<file path="config.mk">
export PLATFORM = asap7
export DESIGN_NAME = dff_input_debouncer
export DESIGN_NICKNAME = d
export VERILOG_FILES = /design/src/rtl/dff_input_debouncer.sv
export SDC_FILE = /design/constraint.sdc
export NUM_CORES = 1
export LEC_CHECK = 0
export ABC_CLOCK_PERIOD_IN_PS = 220
export BUFFER_PORTS_ARGS = -buffer_cell BUFx2_ASAP7_75t_R
export CORE_AREA = 0.8 0.8 4.9 5.1
export CORNER = TC
export DETAILED_ROUTE_END_ITERATION = 6
export DIE_AREA = 0 0 5.7 5.9
export GPL_ROUTABILITY_DRIVEN = 0
export GPL_TIMING_DRIVEN = 1
export PLACE_DENSITY = 0.56
export REMOVE_ABC_BUFFERS = 1
export SLEW_MARGIN = 20
export SYNTH_ARGS = -nofsm -noshare
export SYNTH_HDL_FRONTEND = slang
export SYNTH_SLANG_ARGS = --single-unit
</file>
<file path="constraint.sdc">
# times in ps, capacitances in fF
create_clock -name clk -period 220 [get_ports clk]
set_input_delay 11 -clock clk [delete_from_list [all_inputs] [get_ports clk]]
set_output_delay 11 -clock clk [all_outputs]
set_load 5 [all_outputs]
</file>
<file path="src/rtl/dff_input_debouncer.sv">
`default_nettype none
// ============================================================================
//  Module      : dff_input_debouncer
//  Description : Synchronises a raw asynchronous level into clk, rejects
//                glitches shorter than STABLE_CYCLES consecutive samples and
//                drives a clean registered level d_out.
//                Optional macro DEBOUNCE_EDGE_OUT_EN adds the registered
//                rise/fall edge-pulse ports.
//  Revision    : 1.0 - initial release
// ============================================================================
module dff_input_debouncer #(
    parameter int SYNC_STAGES   = 2,
    parameter int CNT_W         = 4,
    parameter int STABLE_CYCLES = 8,
    parameter bit RESET_LEVEL   = 1'b0
) (
    input  logic clk,
    input  logic r,
    input  logic din,
    output logic d_out,
    output logic busy
`ifdef DEBOUNCE_EDGE_OUT_EN
    ,
    output logic rise,
    output logic fall
`endif
);

    // ------------------------------------------------------------------
    // Elaboration-time parameter range checks
    // ------------------------------------------------------------------
    generate
        if (SYNC_STAGES < 2) begin : g_bad_sync_stages
            $error("dff_input_debouncer: SYNC_STAGES must be >= 2");
        end
        if ((STABLE_CYCLES < 1) || (STABLE_CYCLES > ((1 << CNT_W) - 1))) begin : g_bad_stable_cycles
            $error("dff_input_debouncer: STABLE_CYCLES must be in 1 .. 2**CNT_W-1");
        end
    endgenerate

    localparam logic [CNT_W-1:0] c_cnt_last = CNT_W'(STABLE_CYCLES - 1);
    localparam logic [CNT_W-1:0] c_cnt_one  = CNT_W'(1);
    localparam logic [CNT_W-1:0] c_cnt_zero = '0;
    localparam bit               c_single   = (STABLE_CYCLES == 1);

    typedef enum logic [0:0] {
        ST_STABLE = 1'b0,
        ST_QUAL   = 1'b1
    } state_t;

    logic [SYNC_STAGES-1:0] r_sync;
    logic                   w_s;
    logic                   w_diff;
    state_t                 r_state;
    state_t                 w_state_nxt;
    logic [CNT_W-1:0]       r_cnt;
    logic [CNT_W-1:0]       w_cnt_nxt;
    logic                   r_dout;
    logic                   w_dout_nxt;

    // Plain shift-register synchroniser; stage 0 captures the raw input
    always_ff @(posedge clk) begin
        if (!r) begin
            r_sync <= {SYNC_STAGES{RESET_LEVEL}};
        end else begin
            r_sync <= {r_sync[SYNC_STAGES-2:0], din};
        end
    end

    assign w_s    = r_sync[SYNC_STAGES-1];
    assign w_diff = w_s ^ r_dout;

    // State, qualification counter and debounced level registers
    always_ff @(posedge clk) begin
        if (!r) begin
            r_state <= ST_STABLE;
            r_cnt   <= c_cnt_zero;
            r_dout  <= RESET_LEVEL;
        end else begin
            r_state <= w_state_nxt;
            r_cnt   <= w_cnt_nxt;
            r_dout  <= w_dout_nxt;
        end
    end

    // Next-state: count consecutive edges where the synchronised level
    // disagrees with d_out; accept the change on the STABLE_CYCLES-th one
    always_comb begin
        w_state_nxt = r_state;
        w_cnt_nxt   = r_cnt;
        w_dout_nxt  = r_dout;
        case (r_state)
            ST_STABLE: begin
                if (w_diff) begin
                    if (c_single) begin
                        w_dout_nxt = w_s;
                    end else begin
                        w_state_nxt = ST_QUAL;
                        w_cnt_nxt   = c_cnt_one;
                    end
                end
            end
            ST_QUAL: begin
                if (!w_diff) begin
                    // Glitch rejected: level returned before qualification
                    w_state_nxt = ST_STABLE;
                    w_cnt_nxt   = c_cnt_zero;
                end else if (r_cnt == c_cnt_last) begin
                    w_dout_nxt  = w_s;
                    w_state_nxt = ST_STABLE;
                    w_cnt_nxt   = c_cnt_zero;
                end else begin
                    w_cnt_nxt = r_cnt + c_cnt_one;
                end
            end
            default: begin
                w_state_nxt = ST_STABLE;
                w_cnt_nxt   = c_cnt_zero;
            end
        endcase
    end

    assign d_out = r_dout;
    assign busy  = (r_state == ST_QUAL);

`ifdef DEBOUNCE_EDGE_OUT_EN
    logic r_rise;
    logic r_fall;

    // Edge pulses registered on the same edge that d_out changes
    always_ff @(posedge clk) begin
        if (!r) begin
            r_rise <= 1'b0;
            r_fall <= 1'b0;
        end else begin
            r_rise <= ~r_dout &  w_dout_nxt;
            r_fall <=  r_dout & ~w_dout_nxt;
        end
    end

    assign rise = r_rise;
    assign fall = r_fall;
`endif

endmodule
`default_nettype wire
</file>
Word-level counts from Yosys, hierarchy flattened
Cells that the tools add are included.

Register bits: 8. Word-level logic and storage cells: 18. Input bits: 3. Output and inout bits: 2.

Bitwise operators: 2. Add/sub/neg operators: 1. Equal/unequal tests: 2. Multiplexer cells: 8. Reductions and logical operators: 1.

Operators with widths (count): 4-bit 2-to-1 mux (3); 4-bit one-hot mux with 2 select lines (1); 4-bit by 1-bit adder with 4-bit output (second input constant) (1); 4-bit by 3-bit equality test with 1-bit output (second input constant) (1); 1-bit 2-to-1 mux (3); 3-bit AND reduction (1); 2-bit inequality test (second input constant) (1); 1-bit one-hot mux with 2 select lines (1); 1-bit inverter (1); 1-bit bitwise XOR (1).

Logic depth before layout (Yosys ltp)
Gate-level depths: netlist of run 1.

Word-level depth: 4. Mapped depth: 4.

Least setup slack after synthesis of run 1
No wires, ideal clock.

Path type: register to register. Start point: reg r_dout (netlist: d_out). End point: reg r_cnt[2]. Stages on the path, launching flop included: 4. Arrival: 162.7 ps. Buffers on the path: 0. Path slack: 37.6 ps. Period minus slack after synthesis: 182.4 ps. Setup time: 19.7 ps. Path through: DFFHQNx1 -> XOR2x1 -> AND4x1 -> OA31x2.

Word-level cells in the longest chain between the ends: 3. Elaborated cells on any way between the ends: 4. Classes of those cells: eq/ne: 1; mux: 2; bitwise: 1.

RTL lines: start: declaration (line 58) `logic r_dout;`; start signal: assignment (line 82) `r_dout <= w_dout_nxt;`; 1-bit bitwise XOR * (line 71) `assign w_diff = w_s ^ r_dout;`; 4-bit 2-to-1 mux (line 104) `if (!w_diff) begin`; 4-bit one-hot mux with 2 select lines (line 92) `case (r_state)`; end signal: assignment (line 77) `r_cnt <= c_cnt_zero;`; end signal: assignment (line 81) `r_cnt <= w_cnt_nxt;`; end: declaration (line 56) `logic [CNT_W-1:0] r_cnt;`.

Every way passes the cells marked *; elsewhere a longest branch is shown, timed or not. A chain may end at the register's enable or synchronous reset.

Worst setup path in the final report of run 1
Start point: reg r_dout (netlist: d_out). End point: reg r_cnt[1].

Same word-level chain as after synthesis.

==> results of run 1 <==
## flip-flops by register name, summed over array words and instances, names as in the netlist
signal / flops
busy: 1
d_out: 1
r_cnt: 4
r_sync: 2
## Yosys cell counts, drive strengths merged
library cell  count  area [um2]
OA211             3      0.3499
DFFHQN            8       2.333
AND2              2      0.1750
INV               7      0.3208
NOR2              3      0.2624
OR2               1     0.08748
AND5              2      0.2333
BUF               1      0.1458
OA31              1      0.2187
XOR2              1      0.1750
OR5               1      0.1166
AND4              3      0.3062
OR3               1      0.1021
AOI211            2      0.3499
AND3              2      0.1895
XNOR2             1      0.1604
## logic make-up (layout without fill, tap and decap cells)
| logic type | Yosys count | in the layout | share of synthesized area [%] |
|---|---|---|---|
| compound gates | 6 | 6 | 16.62 |
| xor+xnor | 2 | 2 | 6.069 |
| flops | 8 | 8 | 42.22 |
| simple gates | 15 | 15 | 26.65 |
| buf+inv | 8 | 15 | 8.443 |
## repair_timing
item                                    CTS  global route
endpoints found under the setup margin    0             0
setup buffers                             0             0
hold buffers                              1             0
gates resized for setup                   0             0
hold endpoints to repair                  1             0
## per-stage QoR
step / hold WS, ps / cell area [um2]
after CTS: 3.644 / 6.838
after detailed placement: 34.03 / 6.546
after global routing: 2.922 / 6.838
final: 4.518 / 6.838
after global placement: 33.85 / 6.546
after floorplan: 14.07 / 5.380
## area by class of cell
class | count | area (um2)
fillers | 91 | 9.564
multi-input cells | 23 | 2.726
flip-flops and latches | 8 | 2.333
well taps | 30 | 0.8748
repair buffers | 5 | 0.3645
inverters | 7 | 0.3208
clock buffers | 3 | 0.2187
## worst min-delay path by stage
| stage | endpoint | start | depth (start not counted) |
|---|---|---|---|
| 6_report | busy | r | 2 |
| 5_1_grt | busy | r | 2 |
| 4_1_cts | busy | r | 2 |
| 3_5_place_dp | r_sync[0] | din | 2 |
| 3_3_place_gp | r_sync[0] | din | 2 |
| 2_1_floorplan | busy | r | 1 |
## worst max-delay path: cells and delay by family (launching register included)
family | cells | cell delay (ps)
and+or+nand+nor | 2 | 65
xor gates and xnor gates | 1 | 40
DFF | 1 | 69
## power breakdown
part | internal (mW) | switching (mW) | leakage, nW | total [mW]
Sequential | 0.0442 | 0.00127 | 1.77 | 0.0455
Clock | 0.0139 | 0.0140 | 0.205 | 0.0279
Combinational | 0.00236 | 0.00250 | 3.31 | 0.00487
Total | 0.0605 | 0.0178 | 5.28 | 0.0782
## routing by layer
| metal | routed length (um) | share of wire (%) | vias to the layer above |
|---|---|---|---|
| M7 | 0 | 0 | - |
| M2 | 32 | 38 | 195 |
| M5 | 4 | 4.7 | 0 |
| M3 | 42 | 49 | 20 |
| M6 | 0 | 0 | 0 |
| M1 | - | - | 151 |
| M4 | 5 | 5.9 | 7 |
==> flow_metrics.tcl, run 1 <==
set metrics [dict create \
    wire_per_inst_um 1.118 \
    overflow 0 \
    critPathCapture "r_cnt[1]" \
    core_area_um2 16.40 \
    clk_latency_ps 37 \
    r2r_slack_ps 35 \
    m4_usage_pct 1.970 \
    fin_crit_sh_pct 84.26 \
    nNetsFinal 51 \
    syn_to_final_growth_pct 23.74 \
    hp-class "in -> reg" \
    crit_fanout 6 \
    grt_most_used_layer "M3" \
    row_count 15 \
    cpPeakStageDelay_ps 69 \
    setup_viol_count_final 0 \
    crit_path_start_kind "flop" \
    clkSinkCount 8 \
    cts_root_buf "BUFx2" \
    initial_core_util_pct 33.69 \
    placed_cells 72 \
    slew_headroom_pct 77.69 \
    max_freq_ghz 5.395 \
    final_cell_mix "8 x DFFHQNx1, 8 x BUFx2, 6 x INVx1" \
    fin_tns_setup_ps 0 \
    ys_seq_elements 8 \
    hpwl_um 63.80 \
    cp-end-kind "flop" \
    criticalPathCategory "reg -> reg" \
    clk_path_buf_depth 2 \
    finalClockSkew_ps 1.676 \
    fp.dieW_um 5.700 \
    grt_usage_pct 3.543 \
    grt_max_degree 10 \
    antenna_cells 0 \
    vias 373 \
    setup_ws_ps 34.63 \
    dp_worst_setup_slack_ps 31.30 \
    grt.m2_usage_pct 6.257 \
    synth_area_per_cell_um2 0.1417 \
    die_y_um 5.900 \
    first_global_vias 351 \
    boundaryPins 5 \
    fin_cells 76 \
    grt_pass1_wl_um 140 \
    via_per_inst 4.908 \
    cts_made_buffers 3 \
    ys_warn_count 1 \
    ant_nets 0 \
    synth.distinct_cells 18 \
    drc 0 \
    crit_slowest_cell "DFFHQNx1" \
    postLayoutCoreUtil_pct 41.69 \
    htreeDepth 1 \
    syn_area_um2 5.526 \
    period_needed_ps 185.4 \
    io_buffers 4 \
    total_power_uw 78.24 \
    wl_um 85 \
    p_per_area_mw_per_mm2 11440 \
    crit_chain "XOR2x1, AND5x1, OR3x2" \
    synth-seq-area-share_pct 42.22 \
    grt_use_m3_pct 6.706 \
    max-cap-violations 0 \
    ir_worst_vdd_uv 2487 \
    drive_above_1_share_pct 41.30 \
    status "complete, no violations" \
    clk_pin_slew_ps 15 \
    worstPathArrival_ps 212 \
    ff2ff_path_depth 3 \
    rsz0062_at_grt "no" \
    r2r_end "r_cnt[1]" \
    crit_required_ps 246 \
    first_pass_iters 1 \
    crit_start "d_out" \
    cts_tree "built" \
    p_leak_nw 5.284 \
    worst_slew_pin_slew_ps 71.39 \
    dr.first_iter.drc_count 0 \
    maxSlewViolCount 0 \
    synth_cells 39 \
    hold_viol 0 \
    dieArea_um2 33.63 \
    r2r_start "d_out" \
]
Power figures use the tool's default switching activity.
==> inputs of run 2 (changes only) <==
Settings changed: ABC_CLOCK_PERIOD_IN_PS 220 to 170, PLACE_DENSITY 0.56 to 0.58.
Clock period 220 ps to 170 ps, I/O delays scaled along.
==> run 2 against run 1 <==
The run now ends with negative setup slack unresolved. Sequential share of layout area decreased by 2.9 points. Core utilization up 4.2 points. Combinational power rose by 69%. Die area unchanged. Global-route usage increased by 0.51 points. Total power is 33% higher. Non-clock buffer count increased by 6. Flip-flop and latch count stayed put.
==> flow_metrics.tcl, run 2 (synthesis results as in run 1) <==
set metrics [dict create \
    status "finished, violations left" \
    violations "negative setup slack" \
    overflow 0 \
    total_power_uw 103.7 \
    cts_tree "built" \
    placed_cells 76 \
    clkSinkCount 8 \
    hold_viol 0 \
    setup_viol_count_final 2 \
    p_per_area_mw_per_mm2 13790 \
    max-cap-violations 0 \
    antenna_cells 0 \
    htreeDepth 1 \
    p_leak_nw 6.911 \
    register_area_um2 2.347 \
    largest_register_ffs 4 \
    top_register "r_cnt" \
    grt_usage_pct 4.049 \
    nNetsFinal 57 \
    dp_worst_setup_slack_ps -13.91 \
    syn_to_final_growth_pct 36.14 \
    cts_root_buf "BUFx2" \
    postLayoutCoreUtil_pct 45.87 \
    dpl_cell_area_um2 6.896 \
    crit_path_start_kind "flop" \
    highest_layer "M5" \
    crit_slowest_cell "DFFHQNx1" \
    row_count 15 \
    first_pass_iters 2 \
    grt_pass1_wl_um 158 \
    core_area_um2 16.40 \
    drt-m2-wl_um 39 \
    worstPathArrival_ps 205 \
    dr_wl_m4_um 5 \
    vias 411 \
    initial_core_util_pct 33.69 \
    drive_above_1_share_pct 51.92 \
    wire_per_inst_um 1.134 \
    cts_made_buffers 3 \
    fin_hold_ws_ps 6.492 \
    grt_max_degree 10 \
    fin_tns_setup_ps -17.65 \
    wl_um 93 \
    period_needed_ps 179.0 \
    multi_input_area_um2 2.726 \
    via_per_inst 5.012 \
    io_buffers 4 \
    cpPeakStageDelay_ps 65 \
    dr.first_iter.drc_count 2 \
    clk_path_buf_depth 2 \
    final_cell_mix "7 x BUFx2, 7 x DFFHQNx1, 5 x INVx1, 5 x BUFx3" \
    crit_chain "XOR2x1, AND4x1, OA31x2" \
    crit_required_ps 196 \
    cp-end-kind "flop" \
    die_y_um 5.900 \
    top_regs "r_cnt (4), r_sync (2)" \
    slew_headroom_pct 86.03 \
    maxSlewViolCount 0 \
    finalClockSkew_ps 1.730 \
    design_area_um2 7.523 \
    drc 0 \
    boundaryPins 5 \
    fp.dieW_um 5.700 \
    n_fill_cell 90 \
    setup_ws_ps -8.955 \
    critPathTopFamily "flip-flops" \
    rsz0062_at_grt "yes" \
    dieArea_um2 33.63 \
    hp-class "in -> reg" \
    worst_slew_pin_slew_ps 44.69 \
    ant_nets 0 \
    criticalPathCategory "reg -> reg" \
    clk_latency_ps 38 \
    clk_pin_slew_ps 16 \
    r2r_slack_ps -9 \
    hpwl_um 67.20 \
    first_global_vias 420 \
    dr_wl_m3_um 43 \
    fin_cells 82 \
    fin_crit_sh_pct 105.3 \
    max_freq_ghz 5.588 \
    ir_worst_vdd_uv 3290 \
    crit_buf_inv 0 \
    crit_fanout 6 \
]
## run 2: cell types whose count changed in the layout (fill, tap and decap cells not counted)
cell      change
BUFx3         +5
DFFHQNx2      +1
BUFx2         -1
INVx1         -1
DFFHQNx1      -1
INVx2         +1
BUFx6f        +2
## run 2: final cells by class
cell class | count | share of cell area, %
Clock buffer | 3 | 2.907
Tap cell | 30 | 11.63
Timing Repair Buffer | 11 | 13.57
Multi-Input combinational cell | 23 | 36.24
Inverter | 7 | 4.457
Sequential cell | 8 | 31.20
## run 2: worst reg2reg max path: cells and delay by family, from the launching register on
family	cells	stage delay [ps]
AOI/OAI and AO/OA	1	27
xor gates and xnor gates	1	39
DFF	1	65
and+or+nand+nor	1	37
## run 2: worst paths after layout
check                                from        end  cells past startpoint
worst min-delay path                  din  r_sync[0]                      3
worst min register to register  r_sync[0]  r_sync[1]                      1
worst max register to register  r_sync[1]   r_cnt[2]                      3
worst max-delay path            r_sync[1]   r_cnt[2]                      3
## run 2: what timing repair did
action                                  in CTS  in global routing
hold endpoints to repair                     2                  0
resized for setup                            2                  6
setup buffers                                0                  1
hold buffers                                 2                  0
pin swaps                                    1                  2
endpoints found under the setup margin       4                  6
## run 2: where the power goes
| part | internal, mW | leakage (nW) | total [mW] | switching [mW] |
|---|---|---|---|---|
| logic | 0.00445 | 4.88 | 0.00825 | 0.00379 |
| registers | 0.0572 | 1.82 | 0.0587 | 0.00145 |
| clock network | 0.0180 | 0.205 | 0.0368 | 0.0188 |
## run 2: layer usage
metal / vias up / GRT usage, %
M7: - / 0
M3: 20 / 7.298
M1: 163 / -
M4: 8 / 1.970
M2: 220 / 7.468
M6: 0 / 0
M5: 0 / 3.417
==> inputs of run 3 (changes only) <==
Settings changed: CELL_PAD_IN_SITES_DETAIL_PLACEMENT from default to 2, CELL_PAD_IN_SITES_GLOBAL_PLACEMENT from default to 2, CORE_AREA 0.8 0.8 4.9 5.1 to 0.8 0.8 5.1 5.3, DIE_AREA 0 0 5.7 5.9 to 0 0 5.9 6.1, PLACE_DENSITY 0.58 to 0.72.
==> run 3 against run 2 <==
The flow still finishes with violations (negative setup slack). Die area is 7.0% higher. Core utilization decreased by 4.7 points. First-iteration DRC count rose by 100%. Count of clock-buffer cells in the layout stayed put. Global-route usage rose by 1.0 points. Register-to-register slack got worse by 2 ps. Routed wire length grew 32%. Final cell count up 2.4%. Maximum frequency decreased by 0.86%. Critical path type unchanged. Critical endpoint unchanged. Highest routed layer unchanged.
==> flow_metrics.tcl, run 3 (synthesis results as in run 1) <==
set metrics [dict create \
    period_needed_ps 180.5 \
    worstPathArrival_ps 207 \
    max_freq_ghz 5.540 \
    hold_path_startpoint "din" \
    maxSlewViolCount 0 \
    hpwl_um 88.80 \
    die_y_um 6.100 \
    first_pass_iters 2 \
    final_cell_mix "7 x BUFx2, 7 x DFFHQNx1, 5 x INVx1, 5 x BUFx3" \
    drc 0 \
    clk_pin_slew_ps 16 \
    crit_start "d_out" \
    cpPeakStageDelay_ps 66 \
    io_buffers 4 \
    overflow 0 \
    total_power_uw 104.5 \
    crit_chain "XOR2x1, AND4x1, OA31x2" \
    ant_nets 0 \
    slew_headroom_pct 84.26 \
    worst_slew_pin_slew_ps 50.38 \
    criticalPathCategory "reg -> reg" \
    cts_tree "built" \
    vias 406 \
    top_regs "r_cnt (4), r_sync (2)" \
    max-cap-violations 0 \
    largest_register_ffs 4 \
    fin_tns_setup_ps -18.93 \
    first_global_vias 431 \
    holdPathEnd "r_sync[0]" \
    top_register "r_cnt" \
    grt_usage_pct 5.076 \
    dr.first_iter.drc_count 4 \
    r2r_end "r_cnt[2]" \
    fin_crit_sh_pct 106.2 \
    core_area_um2 18.43 \
    cts_root_buf "BUFx2" \
    postLayoutCoreUtil_pct 41.14 \
    finalClockSkew_ps 1.791 \
    hp-class "in -> reg" \
    cts_made_buffers 3 \
    rsz0062_at_grt "yes" \
    nNetsFinal 57 \
    ir_worst_vdd_uv 2569 \
    r2r_start "d_out" \
    worstHoldPathCells 3 \
    crit_required_ps 197 \
    boundaryPins 5 \
    clk_latency_ps 38 \
    clkSinkCount 8 \
    hold_viol 0 \
    ff2ff_path_depth 3 \
    status "finished, violations left" \
    p_per_area_mw_per_mm2 13780 \
    wire_per_inst_um 1.464 \
    clk_path_buf_depth 2 \
    fp.dieW_um 5.900 \
    crit_slowest_cell "DFFHQNx1" \
    initial_core_util_pct 29.99 \
    cp-end-kind "flop" \
    htreeDepth 1 \
    fin_cells 84 \
    antenna_cells 0 \
    setup_viol_count_final 2 \
    wl_um 123 \
    p_leak_nw 6.900 \
    dieArea_um2 35.99 \
    placed_cells 76 \
    grt_max_degree 10 \
    fin_hold_ws_ps 6.243 \
    n_fill_cell 120 \
    drive_above_1_share_pct 51.92 \
    crit_fanout 5 \
    setup_ws_ps -10.51 \
    r2r_slack_ps -11 \
    crit_path_start_kind "flop" \
    syn_to_final_growth_pct 37.20 \
    grt_pass1_wl_um 201 \
    violations "negative setup slack" \
    via_per_inst 4.833 \
    row_count 16 \
]
==> run 3: cell counts in the layout (fill, tap and decap cells not counted) <==
Identical to the previous run, type by type.
==> run 3: through the flow <==
step	setup WS [ps]	cell area (um2)
floorplan	-15.56	5.380
global placement	-10.49	6.780
detailed placement	-17.48	6.780
CTS	-10.52	7.465
global route	-16.26	7.582
finish	-10.51	7.582
==> run 3: repair_timing <==
action,CTS,global route
setup buffers,3,0
endpoints found under the setup margin,6,8
hold endpoints to repair,2,0
pin swaps,5,3
hold buffers,2,0
resized for setup,4,4
==> run 3: metal layers <==
metal	wire length, um	up-vias	part of all wire [%]	global-route usage (%)
M2	42	221	34	7.798
M1	-	164	-	-
M5	5	0	4.1	2.919
M4	8	7	6.5	3.103
M7	0	-	0	0
M3	67	14	54	11.14
M6	0	0	0	0
==> run 3: worst max path at each step <==
stage / cells past startpoint / slack, ps / end
after floorplan: 3 / -16 / r_cnt[2]
after global placement: 3 / -10 / r_cnt[2]
after detailed placement: 3 / -17 / r_cnt[2]
after CTS: 3 / -11 / r_cnt[2]
after global routing: 3 / -16 / r_cnt[2]
final: 3 / -11 / r_cnt[2]
==> run 3: critical path: cells and delay by family, from the launching register on <==
kind             cells  cell delay (ps)
AO/OA/AOI/OAI        1               28
XOR/XNOR             1               37
flip-flops           1               66
AND/OR/NAND/NOR      1               37
==> run 3: power by group <==
part | switching [mW] | total [mW] | internal [mW] | leakage, nW
sequential | 0.00157 | 0.0588 | 0.0572 | 1.82
clock | 0.0194 | 0.0374 | 0.0180 | 0.205
combinational | 0.00395 | 0.00831 | 0.00436 | 4.87
total | 0.0249 | 0.105 | 0.0796 | 6.90
==> run 3: layout make-up <==
| type | instances | area [um2] | area share [%] |
|---|---|---|---|
| clock buffers | 3 | 0.2187 | 2.885 |
| repair buffers | 11 | 1.021 | 13.46 |
| well taps | 32 | 0.9331 | 12.31 |
| inverters | 7 | 0.3353 | 4.423 |
| flip-flops and latches | 8 | 2.347 | 30.96 |
| multi-input cells | 23 | 2.726 | 35.96 |
